`config.mk`:
```
export PLATFORM = ihp-sg13g2
export DESIGN_NAME = seg_monitor
export DESIGN_NICKNAME = d
export VERILOG_FILES = /design/src/rtl/seg_monitor_pkg.sv /design/src/rtl/seg_monitor_seg7_decode.sv /design/src/rtl/seg_monitor.sv
export SDC_FILE = /design/constraint.sdc
export NUM_CORES = 1
export LEC_CHECK = 0
export BUFFER_PORTS_ARGS = -buffer_cell sg13g2_buf_2
export CAP_MARGIN = 40
export CORE_MARGIN = 20
export CORE_UTILIZATION = 60
export DETAILED_ROUTE_END_ITERATION = 8
export GPL_ROUTABILITY_DRIVEN = 0
export PLACE_DENSITY = 0.82
export SYNTH_ARGS = -nofsm -noshare
export SYNTH_HDL_FRONTEND = slang
export SYNTH_SLANG_ARGS = --single-unit
```
`constraint.sdc`:
```
create_clock -name clk -period 2.4 [get_ports clk]
set_input_delay 0.36 -clock clk [delete_from_list [all_inputs] [get_ports clk]]
set_output_delay 0.36 -clock clk [all_outputs]
set_load 0.02 [all_outputs]
```
`src/rtl/seg_monitor_pkg.sv`:
```
// Shared constants for the 7-segment monitor: segment geometry and the
// active-high gfedcba patterns for hex digits 0..F.
package seg_monitor_pkg;

    localparam int SEG_WIDTH = 7;

    localparam int SEG_A = 0;
    localparam int SEG_B = 1;
    localparam int SEG_C = 2;
    localparam int SEG_D = 3;
    localparam int SEG_E = 4;
    localparam int SEG_F_BIT = 5;
    localparam int SEG_G = 6;

    localparam logic [SEG_WIDTH-1:0] SEG_0 = 7'h3F;
    localparam logic [SEG_WIDTH-1:0] SEG_1 = 7'h06;
    localparam logic [SEG_WIDTH-1:0] SEG_2 = 7'h5B;
    localparam logic [SEG_WIDTH-1:0] SEG_3 = 7'h4F;
    localparam logic [SEG_WIDTH-1:0] SEG_4 = 7'h66;
    localparam logic [SEG_WIDTH-1:0] SEG_5 = 7'h6D;
    localparam logic [SEG_WIDTH-1:0] SEG_6 = 7'h7D;
    localparam logic [SEG_WIDTH-1:0] SEG_7 = 7'h07;
    localparam logic [SEG_WIDTH-1:0] SEG_8 = 7'h7F;
    localparam logic [SEG_WIDTH-1:0] SEG_9 = 7'h6F;
    localparam logic [SEG_WIDTH-1:0] SEG_A_HEX = 7'h77;
    localparam logic [SEG_WIDTH-1:0] SEG_B_HEX = 7'h7C;
    localparam logic [SEG_WIDTH-1:0] SEG_C_HEX = 7'h39;
    localparam logic [SEG_WIDTH-1:0] SEG_D_HEX = 7'h5E;
    localparam logic [SEG_WIDTH-1:0] SEG_E_HEX = 7'h79;
    localparam logic [SEG_WIDTH-1:0] SEG_F = 7'h71;

    // Map a raw bus to active-high form so decoding has one table.
    function automatic logic [SEG_WIDTH-1:0] seg_normalize(
        input logic [SEG_WIDTH-1:0] raw,
        input logic                 active_low
    );
        return active_low ? ~raw : raw;
    endfunction

endpackage

```
`src/rtl/seg_monitor_seg7_decode.sv`:
```
// Combinational decode of one active-high 7-segment pattern to a hex nibble;
// any pattern outside the sixteen hex glyphs reports valid = 0.
module seg7_decode
    import seg_monitor_pkg::*;
(
    input  logic [SEG_WIDTH-1:0] pattern,
    output logic                 valid,
    output logic [3:0]           nibble
);

    always_comb begin
        valid  = 1'b1;
        nibble = 4'h0;
        case (pattern)
            SEG_0:     nibble = 4'h0;
            SEG_1:     nibble = 4'h1;
            SEG_2:     nibble = 4'h2;
            SEG_3:     nibble = 4'h3;
            SEG_4:     nibble = 4'h4;
            SEG_5:     nibble = 4'h5;
            SEG_6:     nibble = 4'h6;
            SEG_7:     nibble = 4'h7;
            SEG_8:     nibble = 4'h8;
            SEG_9:     nibble = 4'h9;
            SEG_A_HEX: nibble = 4'hA;
            SEG_B_HEX: nibble = 4'hB;
            SEG_C_HEX: nibble = 4'hC;
            SEG_D_HEX: nibble = 4'hD;
            SEG_E_HEX: nibble = 4'hE;
            SEG_F:     nibble = 4'hF;
            default:   valid  = 1'b0;
        endcase
    end

endmodule

```
`src/rtl/seg_monitor.sv`:
```
// Turns four 7-segment digit buses back into a 16-bit word, commits each new
// stable value, and queues commits in a small FIFO for a downstream consumer.
module seg_monitor
    import seg_monitor_pkg::*;
#(
    parameter int STABLE_CYCLES  = 3,
    parameter int DEPTH          = 4,
    parameter int SEG_ACTIVE_LOW = 1
) (
    input  logic        clk,
    input  logic        rst,
    input  logic [6:0]  seg0,
    input  logic [6:0]  seg1,
    input  logic [6:0]  seg2,
    input  logic [6:0]  seg3,
    output logic [15:0] value,
    output logic        value_valid,
    output logic        bad_pattern,
    output logic [15:0] rd_data,
    output logic        rd_valid,
    input  logic        rd_ready,
    output logic [7:0]  overflow_cnt
);

    localparam int PW = $clog2(DEPTH);
    localparam int CW = PW + 1;
    localparam logic [3:0]    STC  = 4'(STABLE_CYCLES);
    localparam logic [CW-1:0] FULL = CW'(DEPTH);

    logic [4*SEG_WIDTH-1:0] seg_in;
    logic [4*SEG_WIDTH-1:0] s_seg;
    logic [3:0]             dig_valid;
    logic [15:0]            word;
    logic                   word_ok;
    logic                   same;
    logic [3:0]             stable_cnt;
    logic [3:0]             cnt_next;
    logic                   commit;

    assign seg_in = {seg3, seg2, seg1, seg0};

    for (genvar i = 0; i < 4; i++) begin : g_dec
        seg7_decode u_dec (
            .pattern(seg_normalize(s_seg[i*SEG_WIDTH +: SEG_WIDTH], SEG_ACTIVE_LOW != 0)),
            .valid  (dig_valid[i]),
            .nibble (word[i*4 +: 4])
        );
    end

    assign word_ok = &dig_valid;
    // The sample arriving at this edge is compared with the one already held,
    // so the count reaches STABLE_CYCLES on the STABLE_CYCLES-th repeat.
    assign same    = (seg_in == s_seg);

    always_comb begin
        cnt_next = 4'd0;
        if (word_ok && same) begin
            cnt_next = (stable_cnt == STC) ? stable_cnt : stable_cnt + 4'd1;
        end
    end

    assign commit = (cnt_next == STC) && (!value_valid || (word != value));

    always_ff @(posedge clk or posedge rst) begin
        if (rst) begin
            s_seg       <= '0;
            stable_cnt  <= 4'd0;
            value       <= 16'h0000;
            value_valid <= 1'b0;
            bad_pattern <= 1'b0;
        end else begin
            s_seg       <= seg_in;
            stable_cnt  <= cnt_next;
            bad_pattern <= !word_ok;
            if (commit) begin
                value       <= word;
                value_valid <= 1'b1;
            end
        end
    end

    // Read handshake: rd_valid means rd_data holds the oldest queued word; it
    // is consumed on any rising edge with rd_valid & rd_ready, and rd_data
    // stays put while rd_ready is low.
    logic [15:0]   mem [DEPTH];
    logic [PW-1:0] wr_ptr;
    logic [PW-1:0] rd_ptr;
    logic [CW-1:0] count;
    logic          pop;
    logic          full;
    logic          push;
    logic          drop;

    assign pop  = rd_valid && rd_ready;
    assign full = (count == FULL);
    assign push = commit && (!full || pop);
    assign drop = commit && full && !pop;

    assign rd_valid = (count != '0);
    assign rd_data  = rd_valid ? mem[rd_ptr] : 16'h0000;

    always_ff @(posedge clk) begin
        if (push) begin
            mem[wr_ptr] <= word;
        end
    end

    always_ff @(posedge clk or posedge rst) begin
        if (rst) begin
            wr_ptr       <= '0;
            rd_ptr       <= '0;
            count        <= '0;
            overflow_cnt <= 8'd0;
        end else begin
            if (push) begin
                wr_ptr <= wr_ptr + 1'b1;
            end
            if (pop) begin
                rd_ptr <= rd_ptr + 1'b1;
            end
            case ({push, pop})
                2'b10:   count <= count + 1'b1;
                2'b01:   count <= count - 1'b1;
                default: count <= count;
            endcase
            if (drop && (overflow_cnt != 8'hFF)) begin
                overflow_cnt <= overflow_cnt + 8'd1;
            end
        end
    end

endmodule

```
==> results of run 1 <==
==> layout make-up <==
class,instances,area (um2),area share (%)
flip-flops and latches,129,6321,39.31
multi-input cells,496,6309,39.23
clock buffers,49,1504,9.354
repair buffers,156,1330,8.270
tie cells,64,464.5,2.888
inverters,27,147.0,0.9139
clock inverters,1,5.443,0.03385
==> report_power, final <==
group          internal (mW)  total (mW)  switching (mW)
logic                  0.373       0.594           0.221
clock network           1.97        2.78           0.804
registers               2.93        2.99          0.0526
==> synthesized netlist by cell type (all sizes together) <==
library cell	number	area [um2]
nand2	34	246.8
nor2b	21	197.8
and3	3	38.10
or4	4	58.06
mux4	16	609.6
a21oi	12	108.9
nand3b	7	88.91
xor2	21	304.8
a221oi	7	101.6
a22oi	13	141.0
nand4	23	250.4
xnor2	31	450.0
buf	60	880.0
nand2b	13	117.9
and2	39	353.8
a21o	8	101.6
nand3	18	163.3
o21ai	36	326.6
tiehi	1	7.258
or3	7	88.91
inv	27	147.0
nor3	24	232.2
and4	8	116.1
mux2	86	1560
dfrbpq	129	6320
nor4	18	261.3
nor2	34	257.6
or2	13	119.8
==> through the flow <==
stage	std cells	instance area, um2	setup slack, ns	power (mW)
final	922	16080	0.1263	6.359
after global routing	922	16080	0.01020	6.510
after CTS	913	15990	0.03036	6.358
after detailed placement	861	14470	0.008599	3.591
after global placement	861	14470	0.01204	3.575
after floorplan	776	14110	0.3896	3.510
==> kinds of logic after synthesis <==
family                 after synthesis
AND/OR/NAND/NOR                    266
flip-flops                         129
multiplexers                       102
XOR/XNOR                            52
AO/OA/AOI/OAI                       76
other                                1
buffers and inverters               87
==> sequential cells by signal, indices dropped and copies added, names as in the netlist <==
register	count
mem	64
s_seg	28
value	16
overflow_cnt	8
stable_cnt	4
count	3
rd_ptr	2
wr_ptr	2
bad_pattern	1
value_valid	1
==> worst max-delay path, cell delays in order, from the launching register on <==
cell and delay, ns:
sg13g2_dfrbpq_1 0.23, sg13g2_buf_1 0.16, sg13g2_nor2_2 0.13, sg13g2_nand4_1 0.26, sg13g2_and3_1 0.16, sg13g2_or3_1 0.15, sg13g2_a221oi_1 0.09, sg13g2_nand4_1 0.20
sg13g2_nor4_2 0.19, sg13g2_or2_2 0.17, sg13g2_nor4_2 0.05, sg13g2_buf_8 0.09, sg13g2_buf_2 0.12, sg13g2_mux2_1 0.16
==> per-layer routing <==
layer | vias to the layer above | GRT usage (%) | part of all wire [%]
Metal1 | 2980 | - | -
Metal2 | 2768 | 26.45 | 55
Metal3 | 240 | 13.77 | 40
Metal4 | 4 | 0.04932 | 4.9
Metal5 | - | 0 | 0.042
==> cell usage in the layout (no fill, tap or decap), drive strengths merged, types with 4 or more instances in the layout <==
cell type / count
a21o: 8
a21oi: 12
a221oi: 7
a22oi: 13
and2: 39
and4: 8
buf: 205
dfrbpq: 129
inv: 28
mux2: 86
mux4: 16
nand2: 34
nand2b: 13
nand3: 18
nand3b: 7
nand4: 23
nor2: 34
nor2b: 21
nor3: 24
nor4: 18
o21ai: 36
or2: 13
or3: 7
or4: 4
tiehi: 64
xnor2: 31
xor2: 21
==> timing repair <==
item                                    in CTS  in global routing
gates resized for setup                      0                  9
endpoints found under the setup margin      12                 78
setup buffers                                2                  9
pin swaps                                    1                 12
==> worst paths after layout <==
check | cells after the start | startpoint | slack [ns] | end
setup / recovery | 13 | s_seg[10] | 0.13 | mem[2][13]
min in group asynchronous | 2 | rst | 0.38 | value[9]
hold / removal | 1 | seg0[1] | 0.09 | s_seg[1]
max in group asynchronous | 4 | rst | 1.48 | value[5]
setup reg to reg | 13 | s_seg[10] | 0.13 | mem[2][13]
hold reg to reg | 1 | overflow_cnt[2] | 0.29 | overflow_cnt[2]
==> reports/metrics.sh, run 1 <==
RUN_STATUS='finished, violations left'
FAILED_CHECKS='fanout limit'
GRT_PASS1_WL_UM=40820
FINAL.MIN_CLOCK_PERIOD_NS=2.274
MULTIPLEXER_FRACTION_OF_THE_SYNTHESIZED_CELL_AREA_PCT=15.90
CTS-HTREE-LEVELS=5
TRITONCTS='done'
WORST_EP_REQUIRED_TIME_NS=2.65
WORST_CLOCK_SKEW_ON_THE_FINAL_LAYOUT_NS=0.01239
WARNINGS_FROM_YOSYS=1
FINALSETUPTNS_NS=0
DETAILROUTE.WIRELENGTH.METAL3_UM=10590
FILLCELLCOUNT=893
FIRST_PASS_ITERS=5
DETAILEDROUTE.FIRSTITERATIONVIOLATIONS=406
GRTUSAGETOTAL_PCT=9.690
INITIAL_UTILIZATION_PCT=61.63
DRV_FANOUT=1
CRITPATHMAXFANOUT=7
NUMBER_OF_ANTENNA_VIOLATIONS_AT_THE_FIRST_CHECK_IN_GLOBAL_ROUTING=0
TIMING.FINAL.MAX_SLEW_VIOLATIONS=0
FIN_HOLD_WS_NS=0.09182
FINALCOREUTILIZATION_PCT=72.61
LAYOUT-DRIVE-GT1-SHARE_PCT=17.35
SYNTH-XOR-AREA-SHARE_PCT=5.530
NUMCTSBUFFERS=49
CRITICALPATHCATEGORY='flip-flop to flip-flop'
PORT_BUFFERS=73
FLOORPLAN.CORE_AREA_UM2=22150
CTS-ROOT-TO-SINK-BUFFERS=3
CHIP_WIDTH_UM=190.8
HOLDCRITPATHCLASS='input port to flip-flop'
WIRELENGTH_UM=26200
SINKS_ON_THE_CLOCK_NET=129
WORST_VDD_IR_uV=6724
RSZ_0062_RAISED_AFTER_GLOBAL_ROUTING='false'
SYNTH_COMPOUND_AREA_SHARE_PCT=5.712
AREA_GROW_SYN2LAYOUT_PCT=17.81
PLACEMENTROWS=39
POST_SYNTH_INSTANCE_AREA_UM2=13650
ANTENNA_CELLS=0
DP.FINAL_HPWL_UM=19530
WORSTPATHARRIVAL_NS=2.52
OVERFLOW=0
VIA_COUNT_OF_THE_FIRST_GLOBAL_ROUTING_PASS=5997
NUMBER_OF_INSTANCES_IN_THE_SYNTHESIZED_NETLIST=713
CLKSLEWWORSTSETUPHOLDPATHS_NS=0.02
GRT_MAX_DEGREE=17
INSERTION_DELAY_NS=0.37
SYNTH_AREA_PER_CELL_UM2=19.14
REPORT.FINAL.HOLD_VIOL_COUNT=0
CLK_ROOT_BUFFER_CELL='sg13g2_buf_8'
SETUP.WORST_PATH.END_CLASS='flip-flop'
DRV.MAX_CAP_VIOLATION_COUNT=0
SYNTH.FF_LATCH_COUNT=129
TIMING.FMAX_GHz=0.4398
WELL_TAP_COUNT=0
IO-PIN-COUNT=74
SYNTH_COMB_AREA_LEADER='simple AND/OR/NAND/NOR gates'
DRC_VIOLATIONS=0
TIGHTESTPINTRANSITION_NS=0.3304
VIAS=5992
SYNTH-SIMPLE-AREA-SHARE_PCT=18.98
P_PER_AREA_nW_PER_UM2=395.4
DETAILROUTE.WIRELENGTH.METAL4_UM=1285
TIMING.MAX_SLEW.REL_SLACK_PCT=86.82
POST-ROUTE-PERIOD-UTIL_PCT=94.74
YS_SEQ_AREA_SHARE_PCT=46.30
DRT-WIRELENGTH-PER-CELL_UM=28.42
PLEAK_nW=510.0
DIE_H_UM=190.8
CRITPATHLAUNCHTYPE='flip-flop'
FP.DIEAREA_UM2=36420
ROUTE.DETAILED.VIAS_PER_INST=6.499
HOLD_BUFFER_COUNT_AT_CTS=0
DRT-METAL2-WL_UM=14320
FIN_NETS=954
TIMING.FINAL.SETUP_VIOLATIONS=0
SYNTH.DISTINCT_CELLS=37
ANTENNA_VIOLATING_NETS_POST_ROUTE=0
Power figures use the tool's default switching activity.
==> inputs of run 2 (changes only) <==
Settings changed: ABC_CLOCK_PERIOD_IN_PS from default to 2400, GPL_TIMING_DRIVEN from default to 0.
==> run 2 against run 1 <==
Against the previous run: the flow still finishes with violations (fanout limit); critical path depth rose by 1; clock skew decreased by 0.0070 ns; clock-buffer cell count is the same; register-to-register slack lost 0.09 ns; via count increased by 8.2%; final area is 8.9% higher; clock power is essentially flat; sequential power is 1% lower; wire length grew 16%; total power is 1.8% higher; combinational power is 23% higher; worst setup slack worse by 0.086 ns; critical endpoint is now mem[0][1]; largest power group unchanged; highest routed layer unchanged.
==> reports/metrics.sh, run 2 (same netlist as run 1, synthesis figures left out) <==
SEQ_POWER_SHARE_PCT=45.6
WORSTPATHARRIVAL_NS=2.61
CTS-ROOT-TO-SINK-BUFFERS=3
MOSTFREQUENTLAYOUTCELL='sg13g2_dfrbpq_1'
CLKSLEWWORSTSETUPHOLDPATHS_NS=0.03
PLACE_INST=895
PLEAK_nW=457.8
REPORT.FINAL.HOLD_VIOL_COUNT=0
LARGEST_REGISTER_FF_COUNT=64
GRT_MAX_DEGREE=17
SINKS_ON_THE_CLOCK_NET=129
DP.FINAL_HPWL_UM=20900
LAYOUT-DRIVE-GT1-SHARE_PCT=24.39
REGISTER_CONTAINING_THE_MOST_FLIP_FLOPS_IN_THE_FINAL_LAYOUT='mem'
DESIGN_POWER_TOTAL_mW=6.473
LAYOUT_TOP_REGISTERS='mem (64), s_seg (28), value (16)'
IO-PIN-COUNT=74
NUMBER_OF_ANTENNA_VIOLATIONS_AT_THE_FIRST_CHECK_IN_GLOBAL_ROUTING=0
TRITONCTS='done'
HOLDCRITPATHCLASS='input port to flip-flop'
LAYOUT.CELLS.MOST_COMMON_LIST='sg13g2_dfrbpq_1, sg13g2_buf_2, sg13g2_mux2_1'
FINALSETUPTNS_NS=0
TIGHTESTPINTRANSITION_NS=0.3922
HOLD_BUFFER_COUNT_AT_CTS=0
FP.DIEAREA_UM2=36420
DIE_H_UM=190.8
PORT_BUFFERS=73
INITIAL_UTILIZATION_PCT=61.63
WELL_TAP_COUNT=0
REGTOREGSETUPSLACK_NS=0.04
CTS-HTREE-LEVELS=5
ANTENNA_VIOLATING_NETS_POST_ROUTE=0
FIN_CELLS=980
POWER.SHARE.COMBINATIONAL_PCT=11.3
CRITPATHMAXFANOUT=8
GRT_PASS1_WL_UM=44380
WORSTREG2REGSTART='s_seg[20]'
OVERFLOW=0
POWER.SWITCHING_FRACTION_PCT=17.51
FIN_HOLD_WS_NS=0.08920
WORST_VDD_IR_uV=2496
WIRELENGTH_UM=30340
TIMING.FINAL.SETUP_VIOLATIONS=0
CRITPATHLAUNCHTYPE='flip-flop'
FIN_NETS=1012
DRT-WIRELENGTH-PER-CELL_UM=30.96
RR_ENDPOINT='mem[0][1]'
CHIP_WIDTH_UM=190.8
SETUP.WORST_PATH.END_CLASS='flip-flop'
WORST_CLOCK_SKEW_ON_THE_FINAL_LAYOUT_NS=0.005439
SWITCHINGPOWER_mW=1.134
AREA_GROW_SYN2LAYOUT_PCT=28.25
CAPTURING_ELEMENT_OF_THE_WORST_SETUP_PATH='mem[0][1]'
RUN_STATUS='finished, violations left'
FAILED_CHECKS='fanout limit'
CLOCK_POWER_SHARE_PCT=43.1
POST-ROUTE-PERIOD-UTIL_PCT=98.31
DETAILROUTE.WIRELENGTH.METAL3_UM=11760
CLK_ROOT_BUFFER_CELL='sg13g2_buf_8'
TIMING.FMAX_GHz=0.4238
NUMCTSBUFFERS=49
INSERTION_DELAY_NS=0.37
DRT-METAL2-WL_UM=16480
CP_STARTPOINT='s_seg[20]'
TIMING.FINAL.MAX_SLEW_VIOLATIONS=0
VIAS=6482
GRTUSAGETOTAL_PCT=10.66
DRV.MAX_CAP_VIOLATION_COUNT=0
FLOORPLAN.CORE_AREA_UM2=22150
TIMING.MAX_SLEW.REL_SLACK_PCT=84.36
P_PER_AREA_nW_PER_UM2=369.8
DRV_FANOUT=1
VIA_COUNT_OF_THE_FIRST_GLOBAL_ROUTING_PASS=6275
ANTENNA_CELLS=0
INTERNAL_POWER_mW=5.339
ROUTE.DETAILED.VIAS_PER_INST=6.614
CRITICALPATHCATEGORY='flip-flop to flip-flop'
DETAILEDROUTE.FIRSTITERATIONVIOLATIONS=503
DRC_VIOLATIONS=0
FINAL.MIN_CLOCK_PERIOD_NS=2.360
R2R_CELLS=14
PLACEMENTROWS=39
WORST_EP_REQUIRED_TIME_NS=2.65
DETAILROUTE.WIRELENGTH.METAL4_UM=2088
FIRST_PASS_ITERS=5
-- run 2: final cells by class --
class | instances | area (um2)
Multi-Input combinational cell | 496 | 6401
Sequential cell | 129 | 6330
Fill cell | 799 | 4643
Timing Repair Buffer | 161 | 1796
Clock buffer | 49 | 1504
Buffer | 53 | 856.4
Tie cell | 64 | 464.5
Inverter | 27 | 147.0
Clock inverter | 1 | 5.443
-- run 2: routing by layer --
| layer | share of wire [%] | track usage, % |
|---|---|---|
| Metal2 | 54 | 29.03 |
| Metal3 | 39 | 15.05 |
| Metal4 | 6.9 | 0.2589 |
| Metal5 | 0.026 | 0 |
-- run 2: power groups by stage --
stage | clock network, mW | registers (mW) | logic [mW]
after floorplan | 0 | 2.97 | 0.544
after global routing | 2.90 | 2.95 | 0.765
after detailed placement | 0 | 2.97 | 0.678
after CTS | 2.79 | 2.95 | 0.694
final | 2.79 | 2.95 | 0.732
after global placement | 0 | 2.97 | 0.642
-- run 2: worst min path at each step --
stage / start / to / depth (start not counted)
final: seg0[5] / s_seg[5] / 1
after global routing: seg0[5] / s_seg[5] / 1
after CTS: seg3[2] / s_seg[23] / 1
after detailed placement: overflow_cnt[2] / overflow_cnt[2] / 1
after global placement: overflow_cnt[1] / overflow_cnt[1] / 1
after floorplan: stable_cnt[0] / stable_cnt[0] / 1
-- run 2: worst max-delay path, stage by stage (launching register included) --
cell,delay (ns)
sg13g2_dfrbpq_1,0.19
sg13g2_buf_4,0.10
sg13g2_buf_2,0.13
sg13g2_nand4_1,0.15
sg13g2_or4_1,0.21
sg13g2_nand2_1,0.08
sg13g2_or2_2,0.15
sg13g2_or2_1,0.10
sg13g2_o21ai_1,0.09
sg13g2_or3_2,0.23
sg13g2_or2_2,0.18
sg13g2_nor4_2,0.17
sg13g2_buf_8,0.14
sg13g2_buf_2,0.13
sg13g2_mux2_1,0.18
-- run 2: timing repair --
item,in CTS,in global routing
setup buffers,12,30
endpoints found under the setup margin,98,76
gates resized for setup,47,63
pin swaps,20,37
-- run 2: per-stage QoR --
stage | utilization [%] | cell area (um2) | worst slack, ns
after global placement | 66.68 | 14770 | -0.08118
after CTS | 76.08 | 16850 | 0.002395
after floorplan | - | 14110 | 0.3896
after detailed placement | 68.19 | 15100 | -0.6104
after global routing | 79.04 | 17510 | -0.09554
final | 79.04 | 17510 | 0.04047
==> inputs of run 3 (changes only) <==
Settings changed: CORE_UTILIZATION 60 to 53, PLACE_DENSITY 0.82 to 0.74.
==> run 3 against run 2 <==
Against the previous run: final cell count grew 1.1%; hold slack lost 0.0018 ns; clock-buffer cell count is the same; flip-flop and latch count is the same; register-to-register slack gained 0.04 ns; final area shrank 0.90%; highest routed layer unchanged; clock power is essentially flat; the flow still finishes with violations (fanout limit); via count shrank 2.7%; worst setup slack gained 0.040 ns; wire length shrank 4.8%.
==> reports/metrics.sh, run 3 (same netlist as run 1, synthesis figures left out) <==
RUN_STATUS='finished, violations left'
FAILED_CHECKS='fanout limit'
DETAILEDROUTE.FIRSTITERATIONVIOLATIONS=307
HOLDPATHSTAGES=1
REGTOREGSETUPSLACK_NS=0.08
RSZ_0062_RAISED_AFTER_GLOBAL_ROUTING='true'
TIGHTESTPINTRANSITION_NS=0.3621
VIAS=6309
WORST_CLOCK_SKEW_ON_THE_FINAL_LAYOUT_NS=0.02655
TIMING.MAX_SLEW.REL_SLACK_PCT=85.56
WORST_VDD_IR_uV=4174
FIN_HOLD_WS_NS=0.08736
LAYOUT.CELLS.MOST_COMMON_LIST='sg13g2_dfrbpq_1, sg13g2_buf_2, sg13g2_mux2_1'
CELL_AT_THE_SLOWEST_STAGE_OF_THE_CRITICAL_PATH='sg13g2_or3_2'
FLOORPLAN.CORE_AREA_UM2=24850
MOSTFREQUENTLAYOUTCELL='sg13g2_dfrbpq_1'
FIRST_PASS_ITERS=4
SWITCHINGPOWER_mW=1.099
DRV_FANOUT=1
REPORT.FINAL.HOLD_VIOL_COUNT=0
CLKSLEWWORSTSETUPHOLDPATHS_NS=0.02
ROUTE.DETAILED.VIAS_PER_INST=6.366
FIN_NETS=1023
TIMING.CRITICAL_PATH.SLOWEST_CELL_DELAY_NS=0.24
CLOCK_POWER_SHARE_PCT=43.0
WELL_TAP_COUNT=0
WIRELENGTH_UM=28880
OVERFLOW=0
DRV.MAX_CAP_VIOLATION_COUNT=0
DRT-WIRELENGTH-PER-CELL_UM=29.14
POWER.SWITCHING_FRACTION_PCT=17.08
PORT_BUFFERS=73
SINKS_ON_THE_CLOCK_NET=129
AREA_GROW_SYN2LAYOUT_PCT=27.09
SEQ_POWER_SHARE_PCT=45.9
PLACEMENTROWS=41
IO-PIN-COUNT=74
TIMING.FINAL.MAX_SLEW_VIOLATIONS=0
HOLDCRITPATHCLASS='input port to flip-flop'
HOLD_END='s_seg[11]'
FIN_CELLS=991
GRTUSAGETOTAL_PCT=9.440
WORSTPATHBUFFERINVERTERCOUNT=4
PLEAK_nW=610.0
CTS-HTREE-LEVELS=5
INTERNAL_POWER_mW=5.335
ANTENNA_VIOLATING_NETS_POST_ROUTE=0
LAYOUT-DRIVE-GT1-SHARE_PCT=24.42
CRITICAL_PATH.CELL_CHAIN='buf_2 > buf_2 > xor2_1 > nor4_2 > nand4_1 > nor4_2 > nand3_1 > or3_2 > or2_2 > nor4_2 > buf_8 > buf_2 > mux2_1'
HOLD_START='seg1[4]'
INSERTION_DELAY_NS=0.38
ANTENNA_CELLS=0
R2R_CELLS=13
CHIP_WIDTH_UM=200.5
TIMING.FMAX_GHz=0.4311
NUMCTSBUFFERS=49
STDCELL_AREA_UM2=17350
SETUP.WORST_PATH.END_CLASS='flip-flop'
CRITPATHMAXFANOUT=8
POWER.SHARE.COMBINATIONAL_PCT=11.2
WORSTREG2REGSTART='s_seg[18]'
WORSTPATHARRIVAL_NS=2.58
CTS-ROOT-TO-SINK-BUFFERS=3
LAYOUT_TOP_REGISTERS='mem (64), s_seg (28), value (16)'
FINALCOREUTILIZATION_PCT=69.82
CLK_ROOT_BUFFER_CELL='sg13g2_buf_8'
PLACE_INST=895
PLACED_CELL_AREA_UM2=15100
WORST_EP_REQUIRED_TIME_NS=2.66
DP.FINAL_HPWL_UM=21390
DRC_VIOLATIONS=0
LARGEST_REGISTER_FF_COUNT=64
GRT_MAX_DEGREE=17
TIMING.FINAL.SETUP_VIOLATIONS=0
REGISTER_CONTAINING_THE_MOST_FLIP_FLOPS_IN_THE_FINAL_LAYOUT='mem'
DIE_H_UM=200.5
RR_ENDPOINT='mem[2][4]'
GRT_PASS1_WL_UM=43280
DOMINANT_DELAY_CONTRIBUTOR_BY_CELL_FAMILY_ON_THE_CRITICAL_PATH='simple AND/OR/NAND/NOR gates'
INITIAL_UTILIZATION_PCT=54.94
CRITICALPATHCATEGORY='flip-flop to flip-flop'
POST-ROUTE-PERIOD-UTIL_PCT=96.65
NUMBER_OF_ANTENNA_VIOLATIONS_AT_THE_FIRST_CHECK_IN_GLOBAL_ROUTING=0
CRITPATHLAUNCHTYPE='flip-flop'
TRITONCTS='done'
FP.DIEAREA_UM2=40190
FINAL.MIN_CLOCK_PERIOD_NS=2.320
P_PER_AREA_nW_PER_UM2=371.0
VIA_COUNT_OF_THE_FIRST_GLOBAL_ROUTING_PASS=6326
run 3: changes by cell type in the layout (fill, tap and decap cells not counted), moves of 3 or more:
cell           delta
sg13g2_buf_16     -3
sg13g2_buf_2     +14
sg13g2_buf_8     -10
sg13g2_buf_1      +7
run 3: how the worst max path moves through the flow:
stage              start  slack, ns    endpoint  depth (start not counted)
2_1_floorplan   s_seg[8]       0.39  mem[0][14]                         13
5_1_grt         s_seg[8]      -0.07  mem[0][13]                         17
3_5_place_dp   s_seg[26]      -0.52   value[10]                         15
6_report       s_seg[18]       0.08   mem[2][4]                         13
4_1_cts        s_seg[19]      0.004  mem[2][10]                         17
3_3_place_gp     seg3[3]       -0.1  mem[2][14]                         13
run 3: routing by layer:
metal	track usage, %	wire length (um)	vias up
Metal5	0	6	-
Metal4	0.1333	1381	2
Metal3	14.47	12100	275
Metal2	24.24	15390	2910
Metal1	-	-	3122
run 3: cell type report:
type	instances	area (um2)
fillers	1124	7499
multi-input cells	496	6389
flip-flops and latches	129	6332
repair buffers	169	1644
clock buffers	49	1504
plain buffers	56	861.8
tie cells	64	464.5
inverters	27	147.0
clock inverters	1	5.443
run 3: power by group through the flow:
| stage | Combinational (mW) | Clock, mW | Sequential (mW) |
|---|---|---|---|
| 2_1_floorplan | 0.544 | 0 | 2.97 |
| 3_3_place_gp | 0.652 | 0 | 2.97 |
| 3_5_place_dp | 0.683 | 0 | 2.97 |
| 4_1_cts | 0.692 | 2.78 | 2.95 |
| 5_1_grt | 0.759 | 2.91 | 2.95 |
| 6_report | 0.719 | 2.77 | 2.95 |
run 3: through the flow:
| stage | setup TNS, ns | setup WS, ns | power (mW) |
|---|---|---|---|
| CTS | 0 | 0.003892 | 6.423 |
| detailed placement | -24.12 | -0.5245 | 3.651 |
| floorplan | 0 | 0.3896 | 3.510 |
| finish | 0 | 0.08039 | 6.435 |
| global route | -0.6423 | -0.07441 | 6.618 |
| global placement | -2.186 | -0.09538 | 3.622 |
run 3: timing repair:
action	in CTS	in global routing
gates resized for setup	48	39
endpoints found under the setup margin	97	86
endpoints found under the hold margin	0	2
hold buffers	0	2
cloned	0	0
pin swaps	16	39
setup buffers	14	34
